===== src/rtl/fsk_symbol_framer_if.sv =====
// Byte handshake between a byte source and the FSK symbol framer.
interface fsk_symbol_framer_if;
    logic [7:0] byte_in;
    logic       byte_valid;
    logic       byte_ready;

    modport master (output byte_in, output byte_valid, input byte_ready);
    modport slave  (input byte_in, input byte_valid, output byte_ready);
endinterface


===== src/rtl/fsk_symbol_framer.sv =====
// Byte-to-symbol framer for the 4-FSK modulator: FIFO-buffered bytes go out MSB first as
// 2-bit symbols on a fixed grid, each burst prefixed by an alternating 11/00 preamble.
//   state    | meaning
//   IDLE     | no burst, IDLE_SYM driven, waiting for a byte at a boundary
//   PREAMBLE | sending preamble symbols 0..PREAMBLE_SYMS-1
//   DATA     | sending byte symbols [7:6],[5:4],[3:2],[1:0]
module fsk_symbol_framer #(
    parameter int          SYMBOL_CLKS   = 100,
    parameter int          FIFO_DEPTH    = 4,
    parameter int          PREAMBLE_SYMS = 8,
    parameter logic [1:0]  IDLE_SYM      = 2'b00
) (
    input  logic                            i_clk,
    input  logic                            i_reset_n,
    fsk_symbol_framer_if.slave              s_byte,
    output logic [1:0]                      o_sym_out,
    output logic                            o_sym_strobe,
    output logic                            o_mod_start,
    output logic                            o_busy,
    output logic [$clog2(FIFO_DEPTH):0]     o_fifo_level
);
    localparam int CW = $clog2(SYMBOL_CLKS);
    localparam int AW = $clog2(FIFO_DEPTH);
    localparam int LW = AW + 1;
    localparam int PW = (PREAMBLE_SYMS > 1) ? $clog2(PREAMBLE_SYMS) : 1;

    typedef enum logic [1:0] {S_IDLE, S_PREAMBLE, S_DATA} state_t;

    state_t          r_state, w_state_nxt;
    logic [CW-1:0]   r_cnt;
    logic [PW-1:0]   r_pidx, w_pidx_nxt;
    logic [1:0]      r_didx, w_didx_nxt;
    logic [7:0]      r_byte, w_byte_nxt;
    logic [1:0]      r_sym, w_sym_nxt;
    logic            r_strobe, w_strobe_nxt;
    logic            r_start, w_start_nxt;
    logic            r_busy;

    logic [7:0]      r_mem [FIFO_DEPTH];
    logic [AW-1:0]   r_wr_ptr, r_rd_ptr;
    logic [LW-1:0]   r_level;
    logic            w_full, w_empty, w_push, w_pop, w_bnd;
    logic [7:0]      w_head;

    function automatic logic [1:0] sym_of(input logic [7:0] b, input logic [1:0] idx);
        logic [1:0] s;
        case (idx)
            2'd0:    s = b[7:6];
            2'd1:    s = b[5:4];
            2'd2:    s = b[3:2];
            default: s = b[1:0];
        endcase
        return s;
    endfunction

    assign w_bnd   = (r_cnt == CW'(SYMBOL_CLKS - 1));
    assign w_full  = (r_level == LW'(FIFO_DEPTH));
    assign w_empty = (r_level == '0);
    assign w_head  = r_mem[r_rd_ptr];
    assign w_push  = s_byte.byte_valid && s_byte.byte_ready;

    assign s_byte.byte_ready = !w_full && i_reset_n;

    always_ff @(posedge i_clk) begin
        if (!i_reset_n) begin
            r_cnt <= '0;
        end else if (w_bnd) begin
            r_cnt <= '0;
        end else begin
            r_cnt <= r_cnt + CW'(1);
        end
    end

    // Storage is not reset; validity is tracked by the pointers and level alone.
    always_ff @(posedge i_clk) begin
        if (w_push) begin
            r_mem[r_wr_ptr] <= s_byte.byte_in;
        end
    end

    always_ff @(posedge i_clk) begin
        if (!i_reset_n) begin
            r_wr_ptr <= '0;
            r_rd_ptr <= '0;
            r_level  <= '0;
        end else begin
            if (w_push) r_wr_ptr <= r_wr_ptr + AW'(1);
            if (w_pop)  r_rd_ptr <= r_rd_ptr + AW'(1);
            case ({w_push, w_pop})
                2'b10:   r_level <= r_level + LW'(1);
                2'b01:   r_level <= r_level - LW'(1);
                default: r_level <= r_level;
            endcase
        end
    end

    always_ff @(posedge i_clk) begin
        if (!i_reset_n) begin
            r_state <= S_IDLE;
        end else begin
            r_state <= w_state_nxt;
        end
    end

    always_comb begin
        w_state_nxt  = r_state;
        w_sym_nxt    = r_sym;
        w_strobe_nxt = 1'b0;
        w_start_nxt  = 1'b0;
        w_pop        = 1'b0;
        w_pidx_nxt   = r_pidx;
        w_didx_nxt   = r_didx;
        w_byte_nxt   = r_byte;
        if (w_bnd) begin
            case (r_state)
                S_IDLE: begin
                    if (!w_empty) begin
                        w_state_nxt  = S_PREAMBLE;
                        w_pidx_nxt   = '0;
                        w_sym_nxt    = 2'b11;
                        w_strobe_nxt = 1'b1;
                        w_start_nxt  = 1'b1;
                    end
                end
                S_PREAMBLE: begin
                    w_strobe_nxt = 1'b1;
                    if (r_pidx == PW'(PREAMBLE_SYMS - 1)) begin
                        w_pop       = 1'b1;
                        w_state_nxt = S_DATA;
                        w_byte_nxt  = w_head;
                        w_didx_nxt  = 2'd0;
                        w_sym_nxt   = w_head[7:6];
                    end else begin
                        w_pidx_nxt = r_pidx + PW'(1);
                        w_sym_nxt  = w_pidx_nxt[0] ? 2'b00 : 2'b11;
                    end
                end
                S_DATA: begin
                    w_strobe_nxt = 1'b1;
                    if (r_didx == 2'd3) begin
                        if (!w_empty) begin
                            w_pop      = 1'b1;
                            w_byte_nxt = w_head;
                            w_didx_nxt = 2'd0;
                            w_sym_nxt  = w_head[7:6];
                        end else begin
                            w_state_nxt = S_IDLE;
                            w_sym_nxt   = IDLE_SYM;
                        end
                    end else begin
                        w_didx_nxt = r_didx + 2'd1;
                        w_sym_nxt  = sym_of(r_byte, w_didx_nxt);
                    end
                end
                default: begin
                    w_state_nxt = S_IDLE;
                    w_sym_nxt   = IDLE_SYM;
                end
            endcase
        end
    end

    always_ff @(posedge i_clk) begin
        if (!i_reset_n) begin
            r_pidx   <= '0;
            r_didx   <= '0;
            r_byte   <= '0;
            r_sym    <= IDLE_SYM;
            r_strobe <= 1'b0;
            r_start  <= 1'b0;
            r_busy   <= 1'b0;
        end else begin
            r_pidx   <= w_pidx_nxt;
            r_didx   <= w_didx_nxt;
            r_byte   <= w_byte_nxt;
            r_sym    <= w_sym_nxt;
            r_strobe <= w_strobe_nxt;
            r_start  <= w_start_nxt;
            r_busy   <= (w_state_nxt != S_IDLE);
        end
    end

    assign o_sym_out    = r_sym;
    assign o_sym_strobe = r_strobe;
    assign o_mod_start  = r_start;
    assign o_busy       = r_busy;
    assign o_fifo_level = r_level;
endmodule


===== src/flat_wrapper.sv =====
// flat-port wrapper written by rule: the top's interface ports become plain ports
module fsk_symbol_framer_flat 
#(
    parameter int          SYMBOL_CLKS   = 100,
    parameter int          FIFO_DEPTH    = 4,
    parameter int          PREAMBLE_SYMS = 8,
    parameter logic [1:0]  IDLE_SYM      = 2'b00
)
  (i_clk, i_reset_n, o_sym_out, o_sym_strobe, o_mod_start, o_busy, o_fifo_level, s_byte_byte_in, s_byte_byte_valid, s_byte_byte_ready);
  fsk_symbol_framer_if s_byte_i ();
  input  logic i_clk;
  input  logic i_reset_n;
  output logic [1:0] o_sym_out;
  output logic o_sym_strobe;
  output logic o_mod_start;
  output logic o_busy;
  output logic [$clog2(FIFO_DEPTH):0] o_fifo_level;
  input wire logic [$bits(s_byte_i.byte_in)-1:0] s_byte_byte_in;
  input wire logic [$bits(s_byte_i.byte_valid)-1:0] s_byte_byte_valid;
  output wire logic [$bits(s_byte_i.byte_ready)-1:0] s_byte_byte_ready;
  assign s_byte_i.byte_in = s_byte_byte_in;
  assign s_byte_i.byte_valid = s_byte_byte_valid;
  assign s_byte_byte_ready = s_byte_i.byte_ready;
  fsk_symbol_framer #(.SYMBOL_CLKS(SYMBOL_CLKS), .FIFO_DEPTH(FIFO_DEPTH), .PREAMBLE_SYMS(PREAMBLE_SYMS), .IDLE_SYM(IDLE_SYM)) u_core (.i_clk(i_clk), .i_reset_n(i_reset_n), .s_byte(s_byte_i), .o_sym_out(o_sym_out), .o_sym_strobe(o_sym_strobe), .o_mod_start(o_mod_start), .o_busy(o_busy), .o_fifo_level(o_fifo_level));
endmodule

===== config.mk =====
export PLATFORM = asap7
export DESIGN_NAME = fsk_symbol_framer_flat
export DESIGN_NICKNAME = d
export VERILOG_FILES = /design/src/rtl/fsk_symbol_framer_if.sv /design/src/rtl/fsk_symbol_framer.sv /design/src/flat_wrapper.sv
export SDC_FILE = /design/constraint.sdc
export NUM_CORES = 1
export LEC_CHECK = 0
export ABC_AREA = 0
export BUFFER_PORTS_ARGS = -buffer_cell BUFx2_ASAP7_75t_R
export CORE_MARGIN = 1.2
export CORE_UTILIZATION = 25
export CORNER = TC
export DETAILED_ROUTE_END_ITERATION = 16
export GPL_ROUTABILITY_DRIVEN = 1
export PLACE_DENSITY_LB_ADDON = 0.05
export SLEW_MARGIN = 20
export SYNTH_ARGS = -nofsm -noshare
export SYNTH_HDL_FRONTEND = slang
export SYNTH_SLANG_ARGS = --single-unit

===== constraint.sdc =====
# times in ps, capacitances in fF
create_clock -name i_clk -period 280 [get_ports i_clk]
set_input_delay 28 -clock i_clk [delete_from_list [all_inputs] [get_ports i_clk]]
set_output_delay 28 -clock i_clk [all_outputs]
set_load 10 [all_outputs]

# ---- Word-level counts from Yosys, hierarchy flattened
# Memory sizes are Yosys's and may differ from the RTL's. A register that Yosys moved wholly into a read port is not among the register bits.
# Cells that the tools add are included.
# Widths: inputs -> output; s select.
dict set report totals {
  ff_bits 34
  mem_bits_rw 32
  input_bits 11
  out_inout_bits 9
  wordCells 90
  memories 1
}
# memory words width rd rd_clocked_by_memory_dff write_ports line
set mem_list {}
lappend mem_list {u_core.r_mem 4 8 1 1 1 fsk_symbol_framer.sv:39} ;# logic [7:0] r_mem [FIFO_DEPTH];
dict set report classes {
  n_addsub 7
  eq_ne 16
  n_mux 35
  bitwise_logic 1
  reduce_logical 18
}
# op n
set op_table {}
lappend op_table {{$mux 2} 15}
lappend op_table {{$mux 8} 3}
lappend op_table {{$pmux 2 s3} 3}
lappend op_table {{$pmux 8 s2} 1}
lappend op_table {{$pmux 3 s2} 2}
lappend op_table {{$eq 2x2->1 const B} 4}
lappend op_table {{$reduce_and 4->1} 2}
lappend op_table {{$reduce_bool 2->1} 4}
lappend op_table {{$add 7x1->7 const B} 1}
lappend op_table {{$eq 7x7->1 const B} 1}
lappend op_table {{$add 2x1->2 const B} 3}
lappend op_table {{$add 3x1->3 const B} 2}
lappend op_table {{$eq 2x1->1 const B} 3}
lappend op_table {{$eq 3x3->1 const B} 2}
lappend op_table {{$mux 1} 6}
lappend op_table {{$mux 3} 2}
lappend op_table {{$ne 2x2->1 const B} 3}
lappend op_table {{$reduce_and 5->1} 1}
lappend op_table {{$logic_not 2->1} 2}
lappend op_table {{$ne 2x1->1 const B} 2}
lappend op_table {{$pmux 1 s2} 2}
lappend op_table {{$pmux 2 s2} 1}
lappend op_table {{$reduce_and 2->1} 2}
lappend op_table {{$reduce_or 2->1} 2}
lappend op_table {{7 further kinds} 8}

# ---- Depth between registers and ports, before layout
# Gate-level depths: netlist (run 1).
dict set report logic_depth {
  ltp_word 7
  ltp_mapped 8
  mapped_depth_nobuf 6
}

# ---- Least setup slack after synthesis (run 1)
# OpenSTA, ideal clock, no wires.
dict set report synth_timing {
  kind {reg-to-reg}
  start {reg u_core.r_level[2] (netlist: u_core.o_fifo_level[2])}
  end {reg (tool-made name)}
  setup_time_ps 20.2
  arrival_ps 266.5
  t_required_ps 259.8
  slack_ps -6.7
  stages_incl_launch_ff 8
  path_buffers 2
  synth_period_minus_slack_ps 286.7
  path_cell_list {DFFHQNx1 > AND3x2 > OR5x1 > AO21x1 > BUFx6f > BUFx12f > OAI21x1 > AND3x2}
}
# element line
set synth_rtl {}
lappend synth_rtl {{start, declared} fsk_symbol_framer.sv:41} ;# logic [LW-1:0] r_level;
lappend synth_rtl {{start signal, assigned} fsk_symbol_framer.sv:90} ;# 2'b10: r_level <= r_level + LW'(1);
lappend synth_rtl {{start signal, assigned} fsk_symbol_framer.sv:91} ;# 2'b01: r_level <= r_level - LW'(1);
lappend synth_rtl {{start signal, assigned} fsk_symbol_framer.sv:92} ;# default: r_level <= r_level;

# ---- Final worst setup path (run 1)
dict set report layout_timing {
  start {reg u_core.r_cnt[1]}
  end {reg u_core.r_pidx[2]}
}
dict set report layout_via {
  elab_chain_len 2
}
# element line
set layout_lines {}
lappend layout_lines {{start, declared} fsk_symbol_framer.sv:30} ;# logic [CW-1:0] r_cnt;
lappend layout_lines {{start signal, assigned} fsk_symbol_framer.sv:70} ;# r_cnt <= r_cnt + CW'(1);
lappend layout_lines {{$eq 7x7->1} fsk_symbol_framer.sv:56} ;# assign w_bnd = (r_cnt == CW'(SYMBOL_CLKS - 1));
lappend layout_lines {{$reduce_and 4->1 (no line)} --}
lappend layout_lines {{end signal, assigned} fsk_symbol_framer.sv:173} ;# r_pidx <= w_pidx_nxt;
lappend layout_lines {{end, declared} fsk_symbol_framer.sv:31} ;# logic [PW-1:0] r_pidx, w_pidx_nxt;
# Every way passes these cells.
# A chain may end at the register's enable or synchronous reset.

==> results of run 1 <==
-- metal layers --
layer	routed length [µm]	vias up	global-route usage, %
M7	0	-	0
M6	0	0	0
M5	25	0	1.95
M4	34	24	1.41
M3	381	56	7.92
M2	408	1554	10.2
M1	-	1259	-
-- kinds of logic after synthesis --
group,Yosys count
flip-flops,66
AND/OR/NAND/NOR,128
buffers and inverters,59
XOR/XNOR,9
AO/OA/AOI/OAI,90
-- what timing repair did --
item                                    4_1_cts  5_1_grt
hold buffers                                  8        0
endpoints found under the setup margin        0        5
gates resized for setup                       0        1
endpoints found under the hold margin        32        0
-- tightest hold or removal path: stages --
cell    delay (ps)
BUFx2           15
BUFx2           20
AO21x1          21
-- metrics by stage --
step / power [W] / std cells / utilization (%) / setup TNS [ps] / instance area, µm²
after floorplan: 0.000490 / 352 / - / -17.7 / 45.1
after global placement: 0.000509 / 479 / 28.5 / 0 / 50.5
after detailed placement: 0.000508 / 479 / 28.5 / 0 / 50.5
after CTS: 0.000704 / 503 / 29.7 / 0 / 52.7
after global routing: 0.000722 / 503 / 29.8 / 0 / 52.7
final: 0.000695 / 503 / 29.8 / 0 / 52.7
-- where the power goes --
part	switching [W]	leakage [nW]	internal (W)
sequential	0.0000306	14.7	0.000346
clock	0.0000999	1.94	0.0000973
combinational	0.0000486	33.3	0.0000727
total	0.000179	49.9	0.000516
-- cell usage in the layout, fill, tap and decap left out --
| cell | Yosys | routed |
|---|---|---|
| INVx3 | 0 | 1 |
| OR4x1 | 1 | 1 |
| OA211x2 | 22 | 22 |
| AND2x4 | 2 | 2 |
| DFFHQNx1 | 66 | 66 |
| XOR2x2 | 4 | 4 |
| OR2x2 | 3 | 3 |
| INVx2 | 1 | 1 |
| BUFx6f | 1 | 6 |
| NAND3x1 | 1 | 1 |
| BUFx4 | 0 | 9 |
| NAND2x1 | 29 | 29 |
| AO32x1 | 1 | 1 |
| AO21x2 | 0 | 1 |
| OR5x1 | 1 | 1 |
| BUFx3 | 8 | 25 |
| AOI21x1 | 3 | 3 |
| AO22x2 | 2 | 2 |
| AND2x2 | 14 | 14 |
| AND4x1 | 5 | 5 |
| INVx1 | 37 | 37 |
| NOR2x1 | 39 | 39 |
| BUFx10 | 0 | 1 |
| OA21x2 | 10 | 10 |
| AOI211x1 | 2 | 2 |
| AND3x2 | 6 | 6 |
| OAI21x1 | 4 | 4 |
| XNOR2x2 | 3 | 3 |
| XNOR2x1 | 2 | 2 |
| OR3x1 | 13 | 13 |
| AND3x1 | 14 | 14 |
| AO21x1 | 46 | 45 |
| BUFx4f | 1 | 2 |
| BUFx2 | 10 | 30 |
-- final cells by class --
cell class              count  area [µm²]  share of cell area (%)
multi-input cells         227        22.3                    42.2
flip-flops and latches     66        19.2                    36.5
clock inverters             1      0.0729                   0.138
clock buffers              15        1.57                    2.99
repair buffers             58        5.03                    9.54
well taps                  98        2.86                    5.42
inverters                  38        1.68                    3.18
-- flip-flops by register name, summed over array words and instances (netlist names), named ones only --
register,cells
u_core.r_cnt,7
u_core.r_pidx,3
u_core.r_wr_ptr,2
u_core.o_sym_out,2
u_core.o_mod_start,1
u_core.o_busy,1
u_core.r_state,2
u_core.o_fifo_level,3
u_core.o_sym_strobe,1
u_core.r_rd_ptr,2
u_core.r_didx,2
u_core.r_mem,32
u_core.r_byte,6
-- final timing paths --
path / start / endpoint / slack (ps)
min reg2reg: u_core.r_byte[2] / u_core.r_byte[2] / 66
max: u_core.r_cnt[1] / u_core.r_pidx[2] / 16
min: s_byte_byte_in[4] / u_core.r_mem[3][4] / 6
max reg2reg: u_core.r_cnt[1] / u_core.r_pidx[2] / 16
==> metrics, run 1 <==
Avg Inst Size Synth=roughly 0.13 µm²; first-pass GRT wire length=1340 µm; CP arrival=321 ps; post-synth cell types=31; simple-gate share of the synthesized area=~26%; top cell type's share of synthesized area=42.6%; top-count cell post-synth=DFFHQNx1; synthesized cell area=~45 µm²; number of max-cap violations=0; hold path depth=3; Starting Density=between 20 and 30%; FMAX=between 3000 and 4000 MHz; sequential area share after synthesis=42.6%; GRT Util Overall=under 10%; diode count=0; post-synthesis adder-cell area fraction=0%; first-pass iteration count of the detailed router=3; worst rel slew slack=between 70% and 80%; die area=251 µm²; Slew Viols, Final=0; die width=15.8 µm; vias in the first global route=between 2000 and 3000; crit path cell chain=OR4x1 > OR2x2 > AOI211x1 > INVx1 > AO21x1 > OA211x2; Die Y=15.8 µm; H-tree Lvls=3; setup violators final=0; Worst-Skew Late Latency=63 ps; Layout fillers=855; Post-synth ARST share=0%; largest net degree at the start of global routing=36; Iter 0 DRT Violations=64; Cells after Synth=roughly 350; Worst Tran Pin Value=around 95 ps; slowest CP cell=DFFHQNx1; CTS sink count=66; std cell rows=49; Reg2Reg Depth=6; clk_skew=3.76 ps; CP startpoint kind=flip-flop; syn_nets=363; share of cells above drive strength 1=35.1%; final worst slack=around 16 ps; Hold WS=6.43 ps; RSZ-0062 raised after global routing=false; xor/xnor cell area share of the yosys netlist=3.26%; worst-path fanout max=6; clk buf depth=2; cells taking the most area after synthesis=DFFHQNx1 43%, AO21x1 8.9%, NOR2x1 7.6%, OA211x2 5.7%, NAND2x1 5.6%; Final Wtd Congestion=0.504; Yosys warnings=1; CTS buffer count=9; largest family of logic cells by synthesized area=simple AND/OR/NAND/NOR gates; Via density=between 5 and 6; Largest stage delay, worst path=around 55 ps; CTS tree=done; Most used DFF post-synth=DFFHQNx1; DP HPWL=slightly below 600 µm; total grt overflow=0; Critical Path End Type=flip-flop; WL final=approximately 850 µm; CTS clk-pin slew, worst paths=23 ps; Via Count=2893; Core ar.=177 µm²; leakage=49.9 nW; Final Hold Vio Count=0; DRT antenna net count=0; Layout Area Growth over Synthesis=16.8%; IR Drop Worst-Case VDD=0.00250 V; Tmin final=264 ps; routed length per instance=1.69 µm; Buf/Inv on CP=1; final worst-path cycle share=94.2%; CTS root buffer=BUFx4; postcts setup bufs=0; I/O pin total=20; HP Class=in -> reg; Top Family by Delay on Critical Path=compound AO/OA/AOI/OAI gates; post-synthesis compound-gate area fraction=between 20% and 30%; Yosys top cell by area=DFFHQNx1; stages on the worst setup path=6; Crit Path Class=reg -> reg; #FFs+latches synth=66; Worst EP required=337 ps; IO Port Bufs=19; Post-route DRC=0; pwr dens=13200 mW/mm²; Nets=between 400 and 500; synth cell count leaders=66 x DFFHQNx1, 46 x AO21x1, 39 x NOR2x1; DP Worst Slack=3.32 ps; status=completed
Note: power is estimated with default switching activity, not from simulation.
==> run 2: changes to the inputs <==
--- a/config.mk
+++ b/config.mk
@@ -8,7 +8,7 @@
 export ABC_AREA = 0
 export BUFFER_PORTS_ARGS = -buffer_cell BUFx2_ASAP7_75t_R
 export CORE_MARGIN = 1.2
-export CORE_UTILIZATION = 25
+export CORE_UTILIZATION = 40
 export CORNER = TC
 export DETAILED_ROUTE_END_ITERATION = 16
 export GPL_ROUTABILITY_DRIVEN = 1
==> constraint.sdc (replaced) <==
# times in ps, capacitances in fF
create_clock -name i_clk -period 340 [get_ports i_clk]
set_input_delay 17 -clock i_clk [delete_from_list [all_inputs] [get_ports i_clk]]
set_output_delay 17 -clock i_clk [all_outputs]
set_load 10 [all_outputs]
==> run 2 against run 1 <==
Against the previous run:
- non-clock buffer count shrank 8
- combinational power shrank 20%
- sequential share of layout area grew 1.8 points
- critical path depth is the same
- worst setup slack gained 16 ps
- register-to-register slack gained 16 ps
- maximum frequency shrank 14%
- via count shrank 2.9%
- cell area shrank 4.6%
- wire length shrank 16%
- sequential power shrank 18%
- critical path type unchanged
- critical endpoint is now u_core.r_byte[4]
- largest cell class unchanged
==> metrics, run 2 (synthesis gave the netlist of run 1 again) <==
WL final=709 µm (was 849 µm); max FFs per register=32 (unchanged); CP arrival=355 ps (was 321 ps); Clock Power Share=22.1% (was 28.4%); Post-route DRC=0 (unchanged); hold path depth=4 (was 3); Via density=5.98 (was 5.75); vias in the first global route=2688 (was 2797); CTS root buffer=BUFx2 (was BUFx4); Setup TNS Final=0 ps (unchanged); Pint=0.000386 W (was 0.000516 W); share of cells above drive strength 1=33.0% (was 35.1%); largest net degree at the start of global routing=36 (unchanged); worst rel slew slack=74.2% (was 70.2%); Nets=403 (was 411); Combinational Power Share=18.6% (was 17.4%); DRT antenna net count=0 (unchanged); post_cts resized=0 (unchanged); IO Port Bufs=19 (unchanged); most frequent cells in the layout=66 x DFFHQNx1, 46 x AO21x1, 46 x BUFx2 (was 66 x DFFHQNx1, 45 x AO21x1, 39 x NOR2x1); diode count=0 (unchanged); Worst Min Path Start=s_byte_byte_in[6] (was s_byte_byte_in[4]); die area=170 µm² (was 251 µm²); Crit Path Class=reg -> reg (unchanged); first-pass iteration count of the detailed router=4 (was 3); DP Worst Slack=37.0 ps (was 3.32 ps); setup violators final=0 (unchanged); Via Count=2810 (was 2893); HP Class=in -> reg (unchanged); Worst-Skew Late Latency=61 ps (was 63 ps); final worst slack=32.5 ps (was 16.2 ps); Top reg by flops=u_core.r_mem (unchanged); final worst-path cycle share=90.4% (was 94.2%); IR Drop Worst-Case VDD=0.00287 V (was 0.00250 V); number of max-cap violations=0 (unchanged); worst r2r dst=u_core.r_byte[4] (was u_core.r_pidx[2]); routed length per instance=1.51 µm (was 1.69 µm); final core utilization=46.5% (was 29.8%); Sw Pwr=0.000137 W (was 0.000179 W); status=completed (unchanged); Layout Area Growth over Synthesis=11.4% (was 16.8%); sw frac=26.2% (was 25.8%); clk buf depth=2 (unchanged); pwr dens=10400 mW/mm² (was 13200 mW/mm²); Power, Total=0.000523 W (was 0.000695 W); Tmin final=307 ps (was 264 ps); clk_skew=5.37 ps (was 3.76 ps); reg-to-reg startpoint=u_core.r_state[1] (was u_core.r_cnt[1]); total grt overflow=0 (unchanged); Reg2Reg Depth=6 (unchanged); Hold WS=11.4 ps (was 6.43 ps); Slew Viols, Final=0 (unchanged); die width=13.0 µm (was 15.8 µm); biggest regs=u_core.r_mem x32, u_core.r_cnt x7, u_core.r_byte x6 (unchanged); Iter 0 DRT Violations=66 (was 64); commonest non-fill, non-tap cell in the layout=DFFHQNx1 (unchanged); Final Hold Vio Count=0 (unchanged); CTS clk-pin slew, worst paths=31 ps (was 23 ps); GRT Util Overall=5.46% (was 4.38%); CTS sink count=66 (unchanged); Worst EP required=388 ps (was 337 ps); CTS buffer count=9 (unchanged); H-tree Lvls=3 (unchanged); DP HPWL=501 µm (was 593 µm); leakage=45.3 nW (was 49.9 nW); reg2reg setup slack=33 ps (was 16 ps); Core ar.=108 µm² (was 177 µm²); worst-path fanout max=12 (was 6); Final Wtd Congestion=0.519 (was 0.504); first-pass GRT wire length=1180 µm (was 1340 µm); RSZ-0062 raised after global routing=false (unchanged); CTS tree=done (unchanged); FMAX=3250 MHz (was 3790 MHz); sequential share of power=59.3% (was 54.2%); CP startpoint kind=flip-flop (unchanged); Critical Path End Type=flip-flop (unchanged); postcts setup bufs=0 (unchanged); std cell rows=38 (was 49); Worst Tran Pin Value=82.4 ps (was 95.4 ps); hold worst-path end=u_core.r_mem[2][6] (was u_core.r_mem[3][4]); I/O pin total=20 (unchanged); Die Y=13.0 µm (was 15.8 µm); Starting Density=41.8% (was 25.5%)
-- run 2: changes by cell type in the layout (fill, tap and decap cells not counted), sizes merged --
cell | before | now
BUF | 73 | 63
INV | 39 | 38
-- run 2: worst max path at each step --
stage	start	end	slack [ps]	cells past startpoint
2_1_floorplan	u_core.o_fifo_level[2]	flip-flop	53	7
3_3_place_gp	u_core.r_pidx[0]	u_core.r_byte[4]	40	6
3_5_place_dp	u_core.r_state[1]	u_core.r_byte[3]	37	6
4_1_cts	u_core.r_state[1]	u_core.r_byte[4]	34	6
5_1_grt	u_core.r_state[1]	u_core.r_byte[4]	21	6
6_report	u_core.r_state[1]	u_core.r_byte[4]	33	6
-- run 2: area by class of cell --
class	instances	area, µm²
flip-flops and latches	66	19.2
clock buffers	13	1.04
fillers	582	57.8
well taps	76	2.22
repair buffers	50	3.86
multi-input cells	227	22.2
inverters	38	1.68
-- run 2: worst max-delay path, cell delays in order, from the launching register on --
cell,delay (ps)
DFFHQNx1,84
INVx1,28
OR3x1,46
AO21x1,47
BUFx3,42
NAND2x1,15
AND3x2,28
-- run 2: power groups by stage --
stage	clock, W	sequential, W	combinational (W)
2_1_floorplan	0	0.000319	0.0000847
3_3_place_gp	0	0.000321	0.0000938
3_5_place_dp	0	0.000320	0.0000940
4_1_cts	0.000120	0.000310	0.0000976
5_1_grt	0.000127	0.000312	0.000103
6_report	0.000116	0.000310	0.0000974
-- run 2: per-stage QoR --
step,area (µm²),std cells
CTS,50.3,470
global route,50.3,470
detailed placement,48.1,441
finish,50.3,470
global placement,48.1,441
floorplan,45.1,352
-- run 2: timing repair --
action | in CTS | in global routing
hold endpoints to repair | 32 | 0
endpoints found under the setup margin | 0 | 0
hold buffers | 16 | 0
-- run 2: metal layers --
metal	GRT usage, %	wire length (µm)	up-vias
M1	-	-	1240
M4	1.48	34	15
M2	12.9	333	1484
M6	0	0	0
M7	0	0	-
M5	2.33	17	0
M3	10.1	324	71
==> run 3: changes to the inputs <==
--- a/config.mk
+++ b/config.mk
@@ -8,7 +8,7 @@
 export ABC_AREA = 0
 export BUFFER_PORTS_ARGS = -buffer_cell BUFx2_ASAP7_75t_R
 export CORE_MARGIN = 1.2
-export CORE_UTILIZATION = 40
+export CORE_UTILIZATION = 51
 export CORNER = TC
 export DETAILED_ROUTE_END_ITERATION = 16
 export GPL_ROUTABILITY_DRIVEN = 1
==> run 3 against run 2 <==
Against the previous run:
- worst setup slack improved by 3.2 ps
- count of clock-buffer cells in the layout decreased by 2
- largest power group unchanged
- clock power increased by 34%
- cell count increased by 0.21%
- cell area increased by 1.6%
- non-clock buffer count increased by 6
- largest cell class unchanged
- utilization increased by 13 points
==> metrics, run 3 (synthesis gave the netlist of run 1 again) <==
CP arrival=366 ps (was 355 ps); reg2reg setup slack=36 ps (was 33 ps); Final Hold Vio Count=0 (unchanged); GRT Util Overall=6.70% (was 5.46%); CTS sink count=66 (unchanged); Top Family by Delay on Critical Path=compound AO/OA/AOI/OAI gates (was simple AND/OR/NAND/NOR gates); status=completed (unchanged); total grt overflow=0 (unchanged); vias in the first global route=2695 (was 2688); Buf/Inv on CP=2 (unchanged); WL final=711 µm (was 709 µm); setup violators final=0 (unchanged); Post-route DRC=0 (unchanged); Via Count=2903 (was 2810); Die Y=11.8 µm (was 13.0 µm); Layout Area Growth over Synthesis=13.2% (was 11.4%); pwr dens=11000 mW/mm² (was 10400 mW/mm²); postcts setup bufs=0 (unchanged); clk_skew=5.71 ps (was 5.37 ps); most frequent cells in the layout=66 x DFFHQNx1, 52 x BUFx2, 46 x AO21x1 (was 66 x DFFHQNx1, 46 x AO21x1, 46 x BUFx2); routed length per instance=1.51 µm (about the same); Iter 0 DRT Violations=76 (was 66); std cell rows=34 (was 38); number of max-cap violations=0 (unchanged); Worst Tran Pin Value=133 ps (was 82.4 ps); final core utilization=59.6% (was 46.5%); IO Port Bufs=19 (unchanged); Crit Path Class=reg -> reg (unchanged); Worst-Skew Late Latency=64 ps (was 61 ps); CTS tree=done (unchanged); Largest stage delay, worst path=73 ps (was 84 ps); CTS clk-pin slew, worst paths=37 ps (was 31 ps); HP Class=in -> reg (unchanged); Core ar.=85.8 µm² (was 108 µm²); worst rel slew slack=58.3% (was 74.2%); Multi-input gate area=22.2 µm² (unchanged); first-pass GRT wire length=1200 µm (was 1180 µm); commonest non-fill, non-tap cell in the layout=DFFHQNx1 (unchanged); CTS buffer count=9 (unchanged); biggest regs=u_core.r_mem x32, u_core.r_cnt x7, u_core.r_byte x6 (unchanged); largest net degree at the start of global routing=36 (unchanged); Via density=6.16 (was 5.98); diode count=0 (unchanged); IR Drop Worst-Case VDD=0.00334 V (was 0.00287 V); final worst-path cycle share=89.5% (was 90.4%); die width=11.8 µm (was 13.0 µm); max FFs per register=32 (unchanged); Layout fillers=475 (was 582); Slew Viols, Final=0 (unchanged); FMAX=3290 MHz (was 3250 MHz); Worst EP required=401 ps (was 388 ps); worst-path fanout max=7 (was 12); CTS root buffer=BUFx2 (unchanged); Setup TNS Final=0 ps (unchanged); Starting Density=52.6% (was 41.8%); Final Wtd Congestion=0.545 (was 0.519); Critical Path End Type=flip-flop (unchanged); RSZ-0062 raised after global routing=false (unchanged); DP HPWL=471 µm (was 501 µm); I/O pin total=20 (unchanged); leakage=46.7 nW (was 45.3 nW); clk buf depth=2 (unchanged); die area=139 µm² (was 170 µm²); Top reg by flops=u_core.r_mem (unchanged); storage element area=19.2 µm² (unchanged); DRT antenna net count=0 (unchanged); slowest CP cell=DFFHQNx1 (unchanged); share of cells above drive strength 1=34.5% (was 33.0%); CP startpoint kind=flip-flop (unchanged); Tmin final=304 ps (was 307 ps); crit path cell chain=OR4x1 > OR2x2 > BUFx3 > AOI211x1 > INVx1 > AO21x1 > OA211x2 (was INVx1 > OR3x1 > AO21x1 > BUFx3 > NAND2x1 > AND3x2); first-pass iteration count of the detailed router=3 (was 4); Nets=409 (was 403); H-tree Lvls=3 (unchanged)
==> run 3: changes by cell type in the layout (fill, tap and decap cells not counted), sizes merged <==
cell / previous run / this run
BUF: 63 / 67
INV: 38 / 43
==> run 3: through the flow <==
step,worst slack [ps],total power (W),instances,hold WS [ps],cell area (µm²)
CTS,36.2,0.000566,464,0.856,50.6
detailed placement,39.4,0.000415,432,46.8,47.8
finish,35.7,0.000564,471,5.99,51.1
floorplan,53.3,0.000404,352,20.9,45.1
global placement,43.5,0.000415,432,46.6,47.8
global route,24.8,0.000583,471,2.05,51.1
==> run 3: repair_timing <==
action,CTS,global route
hold buffers,16,7
endpoints found under the setup margin,0,0
gates resized for setup,0,0
hold endpoints to repair,32,20
==> run 3: final cells by class <==
| cell class | count | share of cell area [%] |
|---|---|---|
| Clock buffer | 11 | 2.28 |
| Clock inverter | 5 | 0.828 |
| Inverter | 38 | 3.28 |
| Multi-Input combinational cell | 227 | 43.6 |
| Sequential cell | 66 | 37.7 |
| Tap cell | 68 | 3.88 |
| Timing Repair Buffer | 56 | 8.50 |
==> run 3: final timing paths <==
kind,to,from,cells after the start
worst max-delay path,u_core.r_pidx[2],u_core.r_cnt[0],7
worst min-delay path,u_core.r_mem[1][3],s_byte_byte_in[3],4
worst max register to register,u_core.r_pidx[2],u_core.r_cnt[0],7
worst min register to register,flip-flop,u_core.r_rd_ptr[1],2
==> run 3: layer usage <==
layer	vias up	part of all wire, %	GRT usage, %	routed length (µm)
M1	1255	-	-	-
M2	1553	41	14.6	295
M3	74	50	13.3	355
M4	21	5.6	2.66	40
M5	0	2.7	2.21	19
M6	0	0	0	0
M7	-	0	0	0
==> run 3: where the power goes <==
| group | leakage [nW] | total (W) | switching (W) | internal, W |
|---|---|---|---|---|
| Sequential | 14.7 | 0.000310 | 0.0000258 | 0.000284 |
| Clock | 1.88 | 0.000155 | 0.0000894 | 0.0000658 |
| Combinational | 30.1 | 0.0000989 | 0.0000389 | 0.0000599 |
| Total | 46.7 | 0.000564 | 0.000154 | 0.000410 |
==> run 3: tightest hold or removal path, delay by kind of cell <==
family | cells | cell delay [ps]
AO/OA/AOI/OAI | 1 | 21
buffers and inverters | 3 | 52
